File: config.mk
export PLATFORM = asap7
export DESIGN_NAME = branch_resolve_unit
export DESIGN_NICKNAME = d
export VERILOG_FILES = /design/src/rtl/branch_resolve_unit_pkg.sv /design/src/rtl/branch_resolve_unit_cond_eval.sv /design/src/rtl/branch_resolve_unit.sv
export SDC_FILE = /design/constraint.sdc
export NUM_CORES = 1
export LEC_CHECK = 0
export BUFFER_PORTS_ARGS = -buffer_cell BUFx2_ASAP7_75t_R
export CORE_ASPECT_RATIO = 0.75
export CORE_MARGIN = 0.5
export CORE_UTILIZATION = 59
export CORNER = TC
export CTS_BUF_LIST = BUFx16f_ASAP7_75t_R
export DETAILED_ROUTE_END_ITERATION = 12
export GPL_ROUTABILITY_DRIVEN = 0
export PLACE_DENSITY = 0.95
export SYNTH_ARGS = -nofsm -noshare
export SYNTH_HDL_FRONTEND = slang
export SYNTH_HIERARCHICAL = 1
export SYNTH_MINIMUM_KEEP_SIZE = 0
export SYNTH_SLANG_ARGS = --single-unit
export TNS_END_PERCENT = 5
File: constraint.sdc
# times in ps, capacitances in fF
create_clock -name clk -period 1010 [get_ports clk]
set_clock_uncertainty 5 [all_clocks]
set_input_delay 50.5 -clock clk [delete_from_list [all_inputs] [get_ports clk]]
set_output_delay 50.5 -clock clk [all_outputs]
set_load 3 [all_outputs]
File: src/rtl/branch_resolve_unit_pkg.sv
// Shared definitions for the branch resolve unit: control-transfer opcode
// encoding, FSM state encoding, PC arithmetic constants and small decode
// helpers used by both the top level and the condition evaluator.
package branch_resolve_unit_pkg;

  typedef enum logic [3:0] {
    OP_NONE = 4'd0,
    OP_BEQ  = 4'd1,
    OP_BNE  = 4'd2,
    OP_BLEZ = 4'd3,
    OP_BGTZ = 4'd4,
    OP_BLTZ = 4'd5,
    OP_BGEZ = 4'd6,
    OP_J    = 4'd7,
    OP_JAL  = 4'd8,
    OP_JR   = 4'd9,
    OP_JALR = 4'd10
  } br_op_e;

  typedef enum logic [1:0] {
    ST_IDLE = 2'd0,
    ST_WAIT = 2'd1,
    ST_SLOT = 2'd2
  } state_e;

  localparam logic [31:0] PC_INCR     = 32'd4;
  localparam logic [31:0] LINK_OFFSET = 32'd8;

  function automatic logic needs_rs(br_op_e op);
    return op inside {OP_BEQ, OP_BNE, OP_BLEZ, OP_BGTZ, OP_BLTZ, OP_BGEZ,
                      OP_JR, OP_JALR};
  endfunction

  function automatic logic needs_rt(br_op_e op);
    return op inside {OP_BEQ, OP_BNE};
  endfunction

  function automatic logic is_jump(br_op_e op);
    return op inside {OP_J, OP_JAL, OP_JR, OP_JALR};
  endfunction

  function automatic logic is_link(br_op_e op);
    return op inside {OP_JAL, OP_JALR};
  endfunction

endpackage

File: src/rtl/branch_resolve_unit_cond_eval.sv
// Combinational branch-condition evaluator.
// Ports:
//   br_op  - control-transfer code (br_op_e encoding)
//   rs_val - first operand, two's complement
//   rt_val - second operand, two's complement
//   taken  - 1 when a B-type condition holds; always 0 for jumps and NONE
module branch_cond_eval
  import branch_resolve_unit_pkg::*;
(
  input  logic [3:0]  br_op,
  input  logic [31:0] rs_val,
  input  logic [31:0] rt_val,
  output logic        taken
);

  always_comb begin
    // NOTE: every always_comb output gets a default first so no path can
    // leave it unassigned and infer a latch.
    taken = 1'b0;
    case (br_op_e'(br_op))
      OP_BEQ:  taken = (rs_val == rt_val);
      OP_BNE:  taken = (rs_val != rt_val);
      OP_BLEZ: taken = ($signed(rs_val) <= 0);
      OP_BGTZ: taken = ($signed(rs_val) >  0);
      OP_BLTZ: taken = ($signed(rs_val) <  0);
      OP_BGEZ: taken = ($signed(rs_val) >= 0);
      default: taken = 1'b0;
    endcase
  end

endmodule

File: src/rtl/branch_resolve_unit.sv
// Branch resolve unit: resolves ID-stage control transfers, stalls the PC
// while a needed operand is pending, and presents the resolved branch/jump
// for exactly one delay-slot cycle.
// Ports:
//   clk, reset           - clock; synchronous active-low reset
//   id_valid, id_pc      - ID-stage instruction valid and its PC
//   br_op                - control-transfer code
//   rs_val/rt_val        - operand values; rs_ready/rt_ready operand valid
//   imm16, jindex        - branch offset and jump index
//   branch, jump         - registered PC-source selects (SLOT cycle only)
//   ta, jump_target      - registered branch and jump targets
//   pc_le, npc_le        - combinational PC/NPC load enables (0 = stall)
//   link_we, link_addr   - return-address write for JAL/JALR
//   slot_err             - control transfer seen in the delay slot
//   stall_cycles         - saturating count of cycles spent in WAIT
module branch_resolve_unit
  import branch_resolve_unit_pkg::*;
#(
  parameter bit RESET_PC_LE = 1'b1
) (
  input  logic        clk,
  input  logic        reset,
  input  logic        id_valid,
  input  logic [31:0] id_pc,
  input  logic [3:0]  br_op,
  input  logic [31:0] rs_val,
  input  logic [31:0] rt_val,
  input  logic        rs_ready,
  input  logic        rt_ready,
  input  logic [15:0] imm16,
  input  logic [25:0] jindex,
  output logic        branch,
  output logic        jump,
  output logic [31:0] ta,
  output logic [31:0] jump_target,
  output logic        pc_le,
  output logic        npc_le,
  output logic        link_we,
  output logic [31:0] link_addr,
  output logic        slot_err,
  output logic [15:0] stall_cycles
);

  state_e      state_q, state_d;
  logic        branch_q, jump_q, link_we_q, slot_err_q;
  logic [31:0] ta_q, jump_target_q, link_addr_q;
  logic [15:0] stall_q;

  br_op_e      op;
  logic        cti;
  logic        ops_ready;
  logic        stall_hold;
  logic        load;
  logic        taken;
  logic [31:0] pc_plus4;
  logic [31:0] ta_calc;
  logic [31:0] jt_calc;

  // id_valid=0 is indistinguishable from NONE everywhere below.
  assign op        = br_op_e'(br_op);
  assign cti       = id_valid && (op != OP_NONE);
  assign ops_ready = (!needs_rs(op) || rs_ready) && (!needs_rt(op) || rt_ready);

  branch_cond_eval u_cond (
    .br_op  (br_op),
    .rs_val (rs_val),
    .rt_val (rt_val),
    .taken  (taken)
  );

  assign pc_plus4 = id_pc + PC_INCR;
  assign ta_calc  = pc_plus4 + {{14{imm16[15]}}, imm16, 2'b00};

  always_comb begin
    jt_calc = '0;
    case (op)
      OP_J, OP_JAL:   jt_calc = {pc_plus4[31:28], jindex, 2'b00};
      OP_JR, OP_JALR: jt_calc = rs_val;
      default:        jt_calc = '0;
    endcase
  end

  // Next state and stall decision. A CTI arriving during SLOT is never
  // considered here: it only raises slot_err.
  always_comb begin
    state_d    = state_q;
    stall_hold = 1'b0;
    case (state_q)
      ST_IDLE: begin
        if (cti) begin
          state_d    = ops_ready ? ST_SLOT : ST_WAIT;
          stall_hold = !ops_ready;
        end
      end
      ST_WAIT: begin
        if (!cti) begin
          state_d = ST_IDLE;          // transfer withdrawn upstream
        end else if (!ops_ready) begin
          stall_hold = 1'b1;
        end else begin
          state_d = ST_SLOT;
        end
      end
      ST_SLOT: state_d = ST_IDLE;
      default: state_d = ST_IDLE;
    endcase
  end

  assign load   = (state_d == ST_SLOT) && (state_q != ST_SLOT);
  assign pc_le  = reset ? !stall_hold : RESET_PC_LE;
  assign npc_le = pc_le;

  // NOTE: sequential state uses non-blocking assignments only, so every
  // register samples pre-edge values regardless of statement order.
  always_ff @(posedge clk) begin
    if (!reset) begin
      state_q       <= ST_IDLE;
      branch_q      <= 1'b0;
      jump_q        <= 1'b0;
      ta_q          <= '0;
      jump_target_q <= '0;
      link_we_q     <= 1'b0;
      link_addr_q   <= '0;
      slot_err_q    <= 1'b0;
      stall_q       <= '0;
    end else begin
      state_q       <= state_d;
      // Resolved outputs live for the SLOT cycle only; otherwise cleared.
      branch_q      <= load && !is_jump(op) && taken;
      jump_q        <= load && is_jump(op);
      ta_q          <= load ? ta_calc : '0;
      jump_target_q <= load ? jt_calc : '0;
      link_we_q     <= load && is_link(op);
      link_addr_q   <= (load && is_link(op)) ? (id_pc + LINK_OFFSET) : '0;
      slot_err_q    <= (state_q == ST_SLOT) && cti;
      if ((state_q == ST_WAIT) && (stall_q != 16'hFFFF)) begin
        stall_q <= stall_q + 16'd1;
      end
    end
  end

  assign branch       = branch_q;
  assign jump         = jump_q;
  assign ta           = ta_q;
  assign jump_target  = jump_target_q;
  assign link_we      = link_we_q;
  assign link_addr    = link_addr_q;
  assign slot_err     = slot_err_q;
  assign stall_cycles = stall_q;

endmodule

==> flow_metrics.tcl, run 1 <==
set metrics [dict create \
    status "finished, final reports clean" \
    clk_path_buf_depth 2 \
    diodes 0 \
    vias 10700 \
    wire_per_inst_um 2.15 \
    initial_core_util_pct 60.1 \
    postCtsSetupBuffers 0 \
    grt_setup_unrepaired "false" \
    async_reset_ff_share_pct 0 \
    start_kind "input port" \
    numPortBuffers 264 \
    cts_inserted_buffers 17 \
    die_height_um 13.9 \
    final_layout_size_suffix_gt1_share_pct 47.2 \
    hold_buffers 0 \
    arrival_ps 600 \
    wirelength_um 3010 \
    worstMarginPinSlew_ps 215 \
    root_buffer "BUFx16f" \
    setup_viol 0 \
    ys_warn_count 33 \
    slew_viol_final 0 \
    grt-ovfl-total 0 \
    synth_cells 1073 \
    vdd_drop_max_mv 1.72 \
    post-route-period-util_pct 55.7 \
    first_global_vias 9781 \
    dieArea_um2 252 \
    via_per_inst 7.63 \
    max_cap_viol_count 0 \
    syn_to_final_growth_pct 19.4 \
    clk_latency_ps 61 \
    syn-cell-area_um2 131 \
    die_w_um 18.2 \
    fin_nets 1443 \
    hold_ws_ps 3.97 \
    crit_required_ps 1048 \
    dp_cells 1370 \
    cts_sinks 118 \
    io_pins 265 \
    final_cells 1402 \
    crit_path_cell_trace "BUFx2 > AND4x2 > AND4x1 > AOI211x1 > OR4x1 > OR2x2 > OR4x1 > OA33x2 > AOI21x1 > OR3x1 > AND3x2" \
    cp-end-kind "flop" \
    min_period_ps 562 \
    maxSlewHeadroom_pct 32.9 \
    yosysUniqueCellTypes 43 \
    grt_pass1_wl_um 4600 \
    synth_ff_type "DFFHQNx1" \
    ant_nets 0 \
    ctsResizeCount 0 \
    r2r_slack_ps 552 \
    dr.pass1.iters 5 \
    cts_tree "built" \
    grt_usage_pct 14.2 \
    hold_viol_final 0 \
    fin_tns_setup_ps 0 \
    cp_max_fo 48 \
    min_path_type "input port to flop" \
    cts.htree.levels 4 \
    synthesis.nets 1221 \
    dp_hpwl_um 2360 \
    ys_ff_latch 118 \
    power_uw 468 \
    power_per_cell_area_mw_per_mm2 3000 \
    max_freq_mhz 1780 \
    drc 0 \
    core_area_um2 217 \
    cpMostUsedCell "OR4x1" \
    clk_pin_slew_worst_paths_ps 13 \
    first_iter_violations 267 \
    avgSynthCellArea_um2 0.122 \
    max_stage_delay_ps 120 \
    crit_path_top_delay_cell "AND4x2" \
    p_leak_nw 138 \
    std_cell_rows 47 \
    ys_seq_area_share_pct 26.4 \
    crit_type "input port to flop" \
    grt_max_degree 49 \
]
==> cell families (layout without fill, tap and decap cells) <==
group	count (synthesis)	count (layout)	share of synthesized area (%)
adder cells (fa/ha/maj)	7	7	0.760
AO/OA/AOI/OAI	182	182	17.5
flip-flops	118	118	26.4
buffers and inverters	220	455	9.26
AND/OR/NAND/NOR	419	419	30.5
XOR/XNOR	127	127	15.6
==> registers in the layout (all words and copies together), names as in the netlist <==
register,cells
link_we,1
slot_err,1
stall_cycles,16
state_q,2
branch,1
jump_target,32
jump,1
ta,32
link_addr,32
==> placed cells by master, fill, tap and decap left out, types with 15 or more instances in the layout <==
| master | synthesis | layout |
|---|---|---|
| XOR2x2 | 26 | 26 |
| AOI21x1 | 15 | 15 |
| AND5x1 | 19 | 19 |
| AND2x2 | 108 | 108 |
| AND3x1 | 64 | 64 |
| BUFx2 | 45 | 264 |
| NOR2x1 | 34 | 34 |
| XNOR2x2 | 100 | 100 |
| BUFx16f | 0 | 20 |
| OA211x2 | 18 | 18 |
| AO21x1 | 39 | 39 |
| OA21x2 | 17 | 17 |
| INVx1 | 158 | 159 |
| OR4x1 | 17 | 17 |
| AND4x1 | 46 | 46 |
| NAND2x1 | 46 | 46 |
| AO22x1 | 31 | 31 |
| OR3x1 | 32 | 32 |
| OR2x2 | 26 | 26 |
| DFFHQNx1 | 118 | 118 |
==> worst paths after layout <==
| kind | start | depth (start not counted) | to |
|---|---|---|---|
| max | id_pc[3] | 11 | ta[28]$_SDFF_PN0_ |
| min reg2reg | state_q[0]$_SDFF_PN0_ | 1 | slot_err$_SDFF_PN0_ |
| min | id_pc[0] | 2 | ta[0]$_SDFF_PN0_ |
| max reg2reg | state_q[1]$_SDFF_PN0_ | 7 | link_addr[27]$_SDFF_PN0_ |
==> power by group <==
group | switching (mW) | leakage [nW] | internal, mW | total (mW)
Combinational | 0.0499 | 99.9 | 0.0509 | 0.101
Clock | 0.0794 | 11.7 | 0.142 | 0.222
Sequential | 0.000998 | 25.9 | 0.145 | 0.146
==> cell type report <==
cell class	count	area [µm²]
Tap cell	94	2.74
Timing Repair Buffer	265	19.3
Multi-Input combinational cell	735	84.0
Sequential cell	118	34.4
Fill cell	1037	61.3
Clock buffer	20	6.42
Inverter	158	6.91
Clock inverter	12	2.07
==> cells in the mapped netlist, types with 2 or more instances <==
master    number  area share, %
OR4x1         17            1.3
AO22x1        31            3.1
NAND3x1        9            1.1
OA33x2         2           0.22
BUFx3          8           0.54
AOI22x1        4           0.45
AOI211x1      13            1.7
OA211x2       18            1.6
OR2x2         26            1.7
AND5x2         2           0.45
BUFx2         45            2.5
NAND2x1       46            3.1
OR3x1         32            2.1
AO31x2        10            1.8
AND4x1        46            3.6
XOR2x2        26            3.2
AO221x1        4           0.45
OAI21x1       12            1.1
AND3x1        64            4.3
AOI21x1       15            1.3
BUFx6f         5           0.56
DFFHQNx1     118             26
NOR2x1        34            2.3
AND4x2         2           0.18
AO21x1        39            2.6
OA21x2        17            1.3
OR5x1          8           0.72
AO32x1        12            1.1
AND2x2       108            7.2
XNOR2x2      100             12
MAJx2          6           0.60
BUFx4f         4           0.36
INVx1        158            5.3
AND5x1        19            1.7
NOR3x1         5           0.61
==> metrics by stage <==
step	setup WS (ps)	area, µm²	utilization [%]
floorplan	537	131	-
global placement	404	147	67.9
detailed placement	398	147	67.9
CTS	460	156	71.8
global route	435	156	71.8
finish	448	156	71.8
==> layer usage <==
| layer | part of all wire, % | GRT usage (%) | vias to the layer above | wire (µm) |
|---|---|---|---|---|
| M7 | 0 | 0 | - | 0 |
| M6 | 0.033 | 0 | 0 | 1 |
| M5 | 5.4 | 5.11 | 2 | 162 |
| M4 | 14 | 4.80 | 223 | 428 |
| M3 | 45 | 26.0 | 993 | 1350 |
| M2 | 36 | 33.7 | 5394 | 1070 |
| M1 | - | - | 4089 | - |
==> worst max-delay path: cells and delay by family <==
kind,cells,cell delay (ps)
AOI/OAI and AO/OA,3,100
buffers and inverters,1,30
and+or+nand+nor,7,406
No activity file was read; power rests on OpenSTA's default activity.
==> run 2: changes to the inputs <==
--- a/config.mk
+++ b/config.mk
@@ -8,12 +8,12 @@
 export BUFFER_PORTS_ARGS = -buffer_cell BUFx2_ASAP7_75t_R
 export CORE_ASPECT_RATIO = 0.75
 export CORE_MARGIN = 0.5
-export CORE_UTILIZATION = 59
+export CORE_UTILIZATION = 50
 export CORNER = TC
 export CTS_BUF_LIST = BUFx16f_ASAP7_75t_R
 export DETAILED_ROUTE_END_ITERATION = 12
 export GPL_ROUTABILITY_DRIVEN = 0
-export PLACE_DENSITY = 0.95
+export PLACE_DENSITY = 0.91
 export SYNTH_ARGS = -nofsm -noshare
 export SYNTH_HDL_FRONTEND = slang
 export SYNTH_HIERARCHICAL = 1
==> constraint.sdc (replaced) <==
# times in ps, capacitances in fF
create_clock -name clk -period 495 [get_ports clk]
set_clock_uncertainty 5 [all_clocks]
set_input_delay 24.75 -clock clk [delete_from_list [all_inputs] [get_ports clk]]
set_output_delay 24.75 -clock clk [all_outputs]
set_load 3 [all_outputs]
==> flow_metrics.tcl, run 2 (same netlist as run 1, synthesis figures left out) <==
set metrics [dict create \
    maxSlewHeadroom_pct 41.0 \
    p_comb_share_pct 22.9 \
    internal_power_uw 669 \
    grt_usage_pct 13.0 \
    drc 0 \
    fin_nets 1506 \
    first_iter_violations 201 \
    nFillCells 1254 \
    min_path_type "input port to flop" \
    first_global_vias 10200 \
    r2r_slack_ps 76 \
    die_w_um 19.7 \
    worstMarginPinSlew_ps 189 \
    wire_per_inst_um 2.15 \
    clk_pin_slew_worst_paths_ps 12 \
    grt_pass1_wl_um 4900 \
    syn_to_final_growth_pct 23.1 \
    numPortBuffers 264 \
    start_kind "input port" \
    max_cap_viol_count 0 \
    dieArea_um2 295 \
    diodes 0 \
    crit_type "input port to flop" \
    min_period_ps 434 \
    postCtsSetupBuffers 0 \
    cts_sinks 118 \
    arrival_ps 480 \
    final_layout_size_suffix_gt1_share_pct 49.7 \
    vias 10900 \
    ant_nets 0 \
    clk_path_buf_depth 2 \
    die_height_um 15.0 \
    layout_commonest_cell "BUFx2" \
    seq_power_share_pct 31.7 \
    cts.htree.levels 4 \
    clkPwrFrac_pct 45.4 \
    power_per_cell_area_mw_per_mm2 5830 \
    status "finished, final reports clean" \
    cp-end-kind "flop" \
    crit_required_ps 541 \
    vdd_drop_max_mv 3.99 \
    grt_setup_unrepaired "false" \
    dp_hpwl_um 2500 \
    core_area_um2 256 \
    initial_core_util_pct 51.0 \
    fin_tns_setup_ps 0 \
    wirelength_um 3170 \
    clk_latency_ps 62 \
    p_leak_nw 143 \
    max_freq_mhz 2310 \
    root_buffer "BUFx16f" \
    grt_max_degree 35 \
    io_pins 265 \
    via_per_inst 7.37 \
    cts_inserted_buffers 17 \
    cp_max_fo 14 \
    dr.pass1.iters 4 \
    swShare_pct 28.5 \
    hold_ws_ps 1.53 \
    slew_viol_final 0 \
    p_sw_uw 267 \
    hold_viol_final 0 \
    layout_common_cells "309 x BUFx2, 158 x INVx1, 118 x DFFHQNx1" \
    std_cell_rows 51 \
    post-route-period-util_pct 87.6 \
    setup_viol 0 \
    grt-ovfl-total 0 \
    cts_tree "built" \
]
-- run 2: changes by cell type in the layout (fill, tap and decap cells not counted), moves of 2 or more --
cell	previous run	this run
INVx2	0	2
BUFx2	264	309
BUFx6f	0	2
BUFx16f	20	18
BUFx3	1	17
-- run 2: metal layers --
metal,GRT usage [%],wire length (µm),up-vias
M7,0,0,-
M2,30.8,1150,5538
M6,0,1,0
M5,4.47,164,2
M1,-,-,4216
M3,23.8,1410,897
M4,4.50,446,208
-- run 2: worst max-delay path, cell delays in order --
cell      delay (ps)
BUFx2             13
BUFx2             27
AND4x2            65
BUFx3             43
AND3x1            45
AOI211x1          22
OR4x1             56
OR2x2             37
NOR3x1            18
AND3x1            28
AO221x1           36
XNOR2x2           39
AND2x2            19
-- run 2: worst paths after layout --
| kind | to | from | cells past startpoint |
|---|---|---|---|
| min reg2reg | slot_err$_SDFF_PN0_ | state_q[0]$_SDFF_PN0_ | 1 |
| min | jump_target[19]$_SDFF_PN0_ | rs_val[19] | 3 |
| max reg2reg | stall_cycles[14]$_SDFFE_PN0P_ | stall_cycles[1]$_SDFFE_PN0P_ | 10 |
| max | ta[27]$_SDFF_PN0_ | id_pc[5] | 13 |
-- run 2: stage by stage --
stage	total power [mW]	worst slack, ps	util, %	area (µm²)	instances
final	0.937	61.3	62.8	161	1473
after global routing	0.960	50.7	62.8	161	1473
after CTS	0.940	66.3	62.7	160	1471
after detailed placement	0.511	21.6	58.4	149	1396
after global placement	0.508	27.8	58.4	149	1396
after floorplan	0.464	48.0	-	131	1073
-- run 2: layout make-up --
| class | instances | area, µm² | area share [%] |
|---|---|---|---|
| multi-input cells | 735 | 84.0 | 52.3 |
| clock inverters | 14 | 2.23 | 1.39 |
| clock buffers | 18 | 5.77 | 3.59 |
| flip-flops and latches | 118 | 34.4 | 21.4 |
| repair buffers | 328 | 24.3 | 15.1 |
| well taps | 102 | 2.97 | 1.85 |
| inverters | 158 | 6.91 | 4.30 |
-- run 2: repair_timing --
| action | CTS | global route |
|---|---|---|
| hold buffers | 43 | 2 |
| gates resized for setup | 0 | 0 |
| hold endpoints to repair | 38 | 2 |
| setup endpoints to repair | 0 | 0 |
-- run 2: power groups by stage --
| stage | clock, mW | sequential, mW | combinational, mW |
|---|---|---|---|
| 3_5_place_dp | 0 | 0.304 | 0.206 |
| 3_3_place_gp | 0 | 0.304 | 0.204 |
| 2_1_floorplan | 0 | 0.304 | 0.160 |
| 4_1_cts | 0.430 | 0.297 | 0.213 |
| 5_1_grt | 0.440 | 0.297 | 0.223 |
| 6_report | 0.425 | 0.297 | 0.215 |
==> run 3: changes to the inputs <==
--- a/config.mk
+++ b/config.mk
@@ -13,7 +13,7 @@
 export CTS_BUF_LIST = BUFx16f_ASAP7_75t_R
 export DETAILED_ROUTE_END_ITERATION = 12
 export GPL_ROUTABILITY_DRIVEN = 0
-export PLACE_DENSITY = 0.91
+export PLACE_DENSITY = 0.87
 export SYNTH_ARGS = -nofsm -noshare
 export SYNTH_HDL_FRONTEND = slang
 export SYNTH_HIERARCHICAL = 1
==> flow_metrics.tcl, run 3 (same netlist as run 1, synthesis figures left out) <==
set metrics [dict create \
    max_cap_viol_count 0 \
    startpoint "stall_cycles[1]$_SDFFE_PN0P_" \
    cts_inserted_buffers 17 \
    holdCritStartpoint "id_pc[5]" \
    start_kind "flop" \
    postCtsSetupBuffers 0 \
    setup_viol 0 \
    cts_sinks 118 \
    hold_ws_ps -1.28 \
    grt-ovfl-total 0 \
    r2r_end "stall_cycles[14]$_SDFFE_PN0P_" \
    wire_per_inst_um 2.14 \
    place_ws_ps 25.8 \
    dieArea_um2 295 \
    wirelength_um 3150 \
    r2r_slack_ps 77 \
    max_stage_delay_ps 64 \
    via_per_inst 7.25 \
    vdd_drop_max_mv 3.62 \
    fin_ws_ps 77.4 \
    hold_buffers 44 \
    io_pins 265 \
    clk_pin_slew_worst_paths_ps 13 \
    violations "negative hold slack" \
    syn_to_final_growth_pct 23.2 \
    ctsResizeCount 0 \
    post-route-period-util_pct 84.4 \
    layout_common_cells "308 x BUFx2, 159 x INVx1, 118 x DFFHQNx1" \
    first_iter_violations 268 \
    crit_type "flop to flop" \
    cts_tree "built" \
    regArea_um2 34.4 \
    fin_nets 1505 \
    arrival_ps 459 \
    root_buffer "BUFx16f" \
    std_cell_rows 51 \
    grt_max_degree 41 \
    cp_max_fo 7 \
    worstMarginPinSlew_ps 190 \
    min_period_ps 418 \
    fin_tns_setup_ps 0 \
    first_global_vias 9960 \
    crit_path_top_delay_cell "DFFHQNx1" \
    cts.htree.levels 4 \
    diodes 0 \
    max_freq_mhz 2390 \
    die_height_um 15.0 \
    hold_viol_final 2 \
    initial_core_util_pct 51.0 \
    final_layout_size_suffix_gt1_share_pct 49.6 \
    maxSlewHeadroom_pct 40.6 \
    power_per_cell_area_mw_per_mm2 5830 \
    reg2reg_from "stall_cycles[1]$_SDFFE_PN0P_" \
    crit_required_ps 536 \
    die_w_um 19.7 \
    post-route-cell-area_um2 161 \
    clk_latency_ps 62 \
    cpMostUsedCell "OR3x1" \
    ant_nets 0 \
    clk_path_buf_depth 2 \
    min_path_type "input port to flop" \
    placed_area_um2 149 \
    grt_pass1_wl_um 4840 \
    status "finished with violations" \
    hold_depth 3 \
    grt_usage_pct 12.8 \
    dp_hpwl_um 2480 \
    dr.pass1.iters 4 \
    slew_viol_final 0 \
    numPortBuffers 264 \
    crit_path_cell_trace "OR4x1 > OR4x1 > NOR2x1 > OR3x1 > OR3x1 > OR2x2 > OR3x1 > OR3x1 > XNOR2x2 > AND2x2" \
    final_util_pct 62.9 \
    multi_input_area_um2 84.0 \
    layout_commonest_cell "BUFx2" \
    vias 10700 \
    r2r_cells 10 \
    nFillCells 1293 \
    grt_setup_unrepaired "false" \
    core_area_um2 256 \
    holdPathEnd "link_addr[5]$_SDFF_PN0_" \
    p_leak_nw 143 \
    drc 0 \
    cp-end-kind "flop" \
]
==> run 3: cell type report <==
cell class / instances / area share, %
Timing Repair Buffer: 327 / 15.1
Clock buffer: 18 / 3.59
Multi-Input combinational cell: 735 / 52.2
Clock inverter: 14 / 1.51
Tap cell: 102 / 1.85
Inverter: 158 / 4.30
Sequential cell: 118 / 21.4
==> run 3: stage by stage <==
step | power, mW | cells
after global routing | 0.960 | 1472
after floorplan | 0.464 | 1073
after global placement | 0.509 | 1396
after CTS | 0.940 | 1472
after detailed placement | 0.511 | 1396
final | 0.937 | 1472
==> run 3: power breakdown <==
part / switching, mW / internal [mW]
Clock: 0.162 / 0.264
Sequential: 0.00209 / 0.295
Combinational: 0.104 / 0.110
==> run 3: worst max path at each step <==
stage,end,slack (ps)
2_1_floorplan,ta[16]$_SDFF_PN0_,48
3_3_place_gp,ta[28]$_SDFF_PN0_,33
3_5_place_dp,ta[28]$_SDFF_PN0_,26
4_1_cts,stall_cycles[14]$_SDFFE_PN0P_,78
5_1_grt,stall_cycles[14]$_SDFFE_PN0P_,67
6_report,stall_cycles[14]$_SDFFE_PN0P_,77
==> run 3: worst max-delay path, delay by kind of cell (launching register included) <==
family           cells  cell delay [ps]
flip-flops           1               64
XOR/XNOR             1               31
AND/OR/NAND/NOR      9              300
==> run 3: layer usage <==
layer / track usage (%) / routed length [µm]
M6: 0 / 0
M3: 22.7 / 1380
M2: 31.0 / 1210
M4: 4.90 / 406
M5: 4.44 / 155
M7: 0 / 0
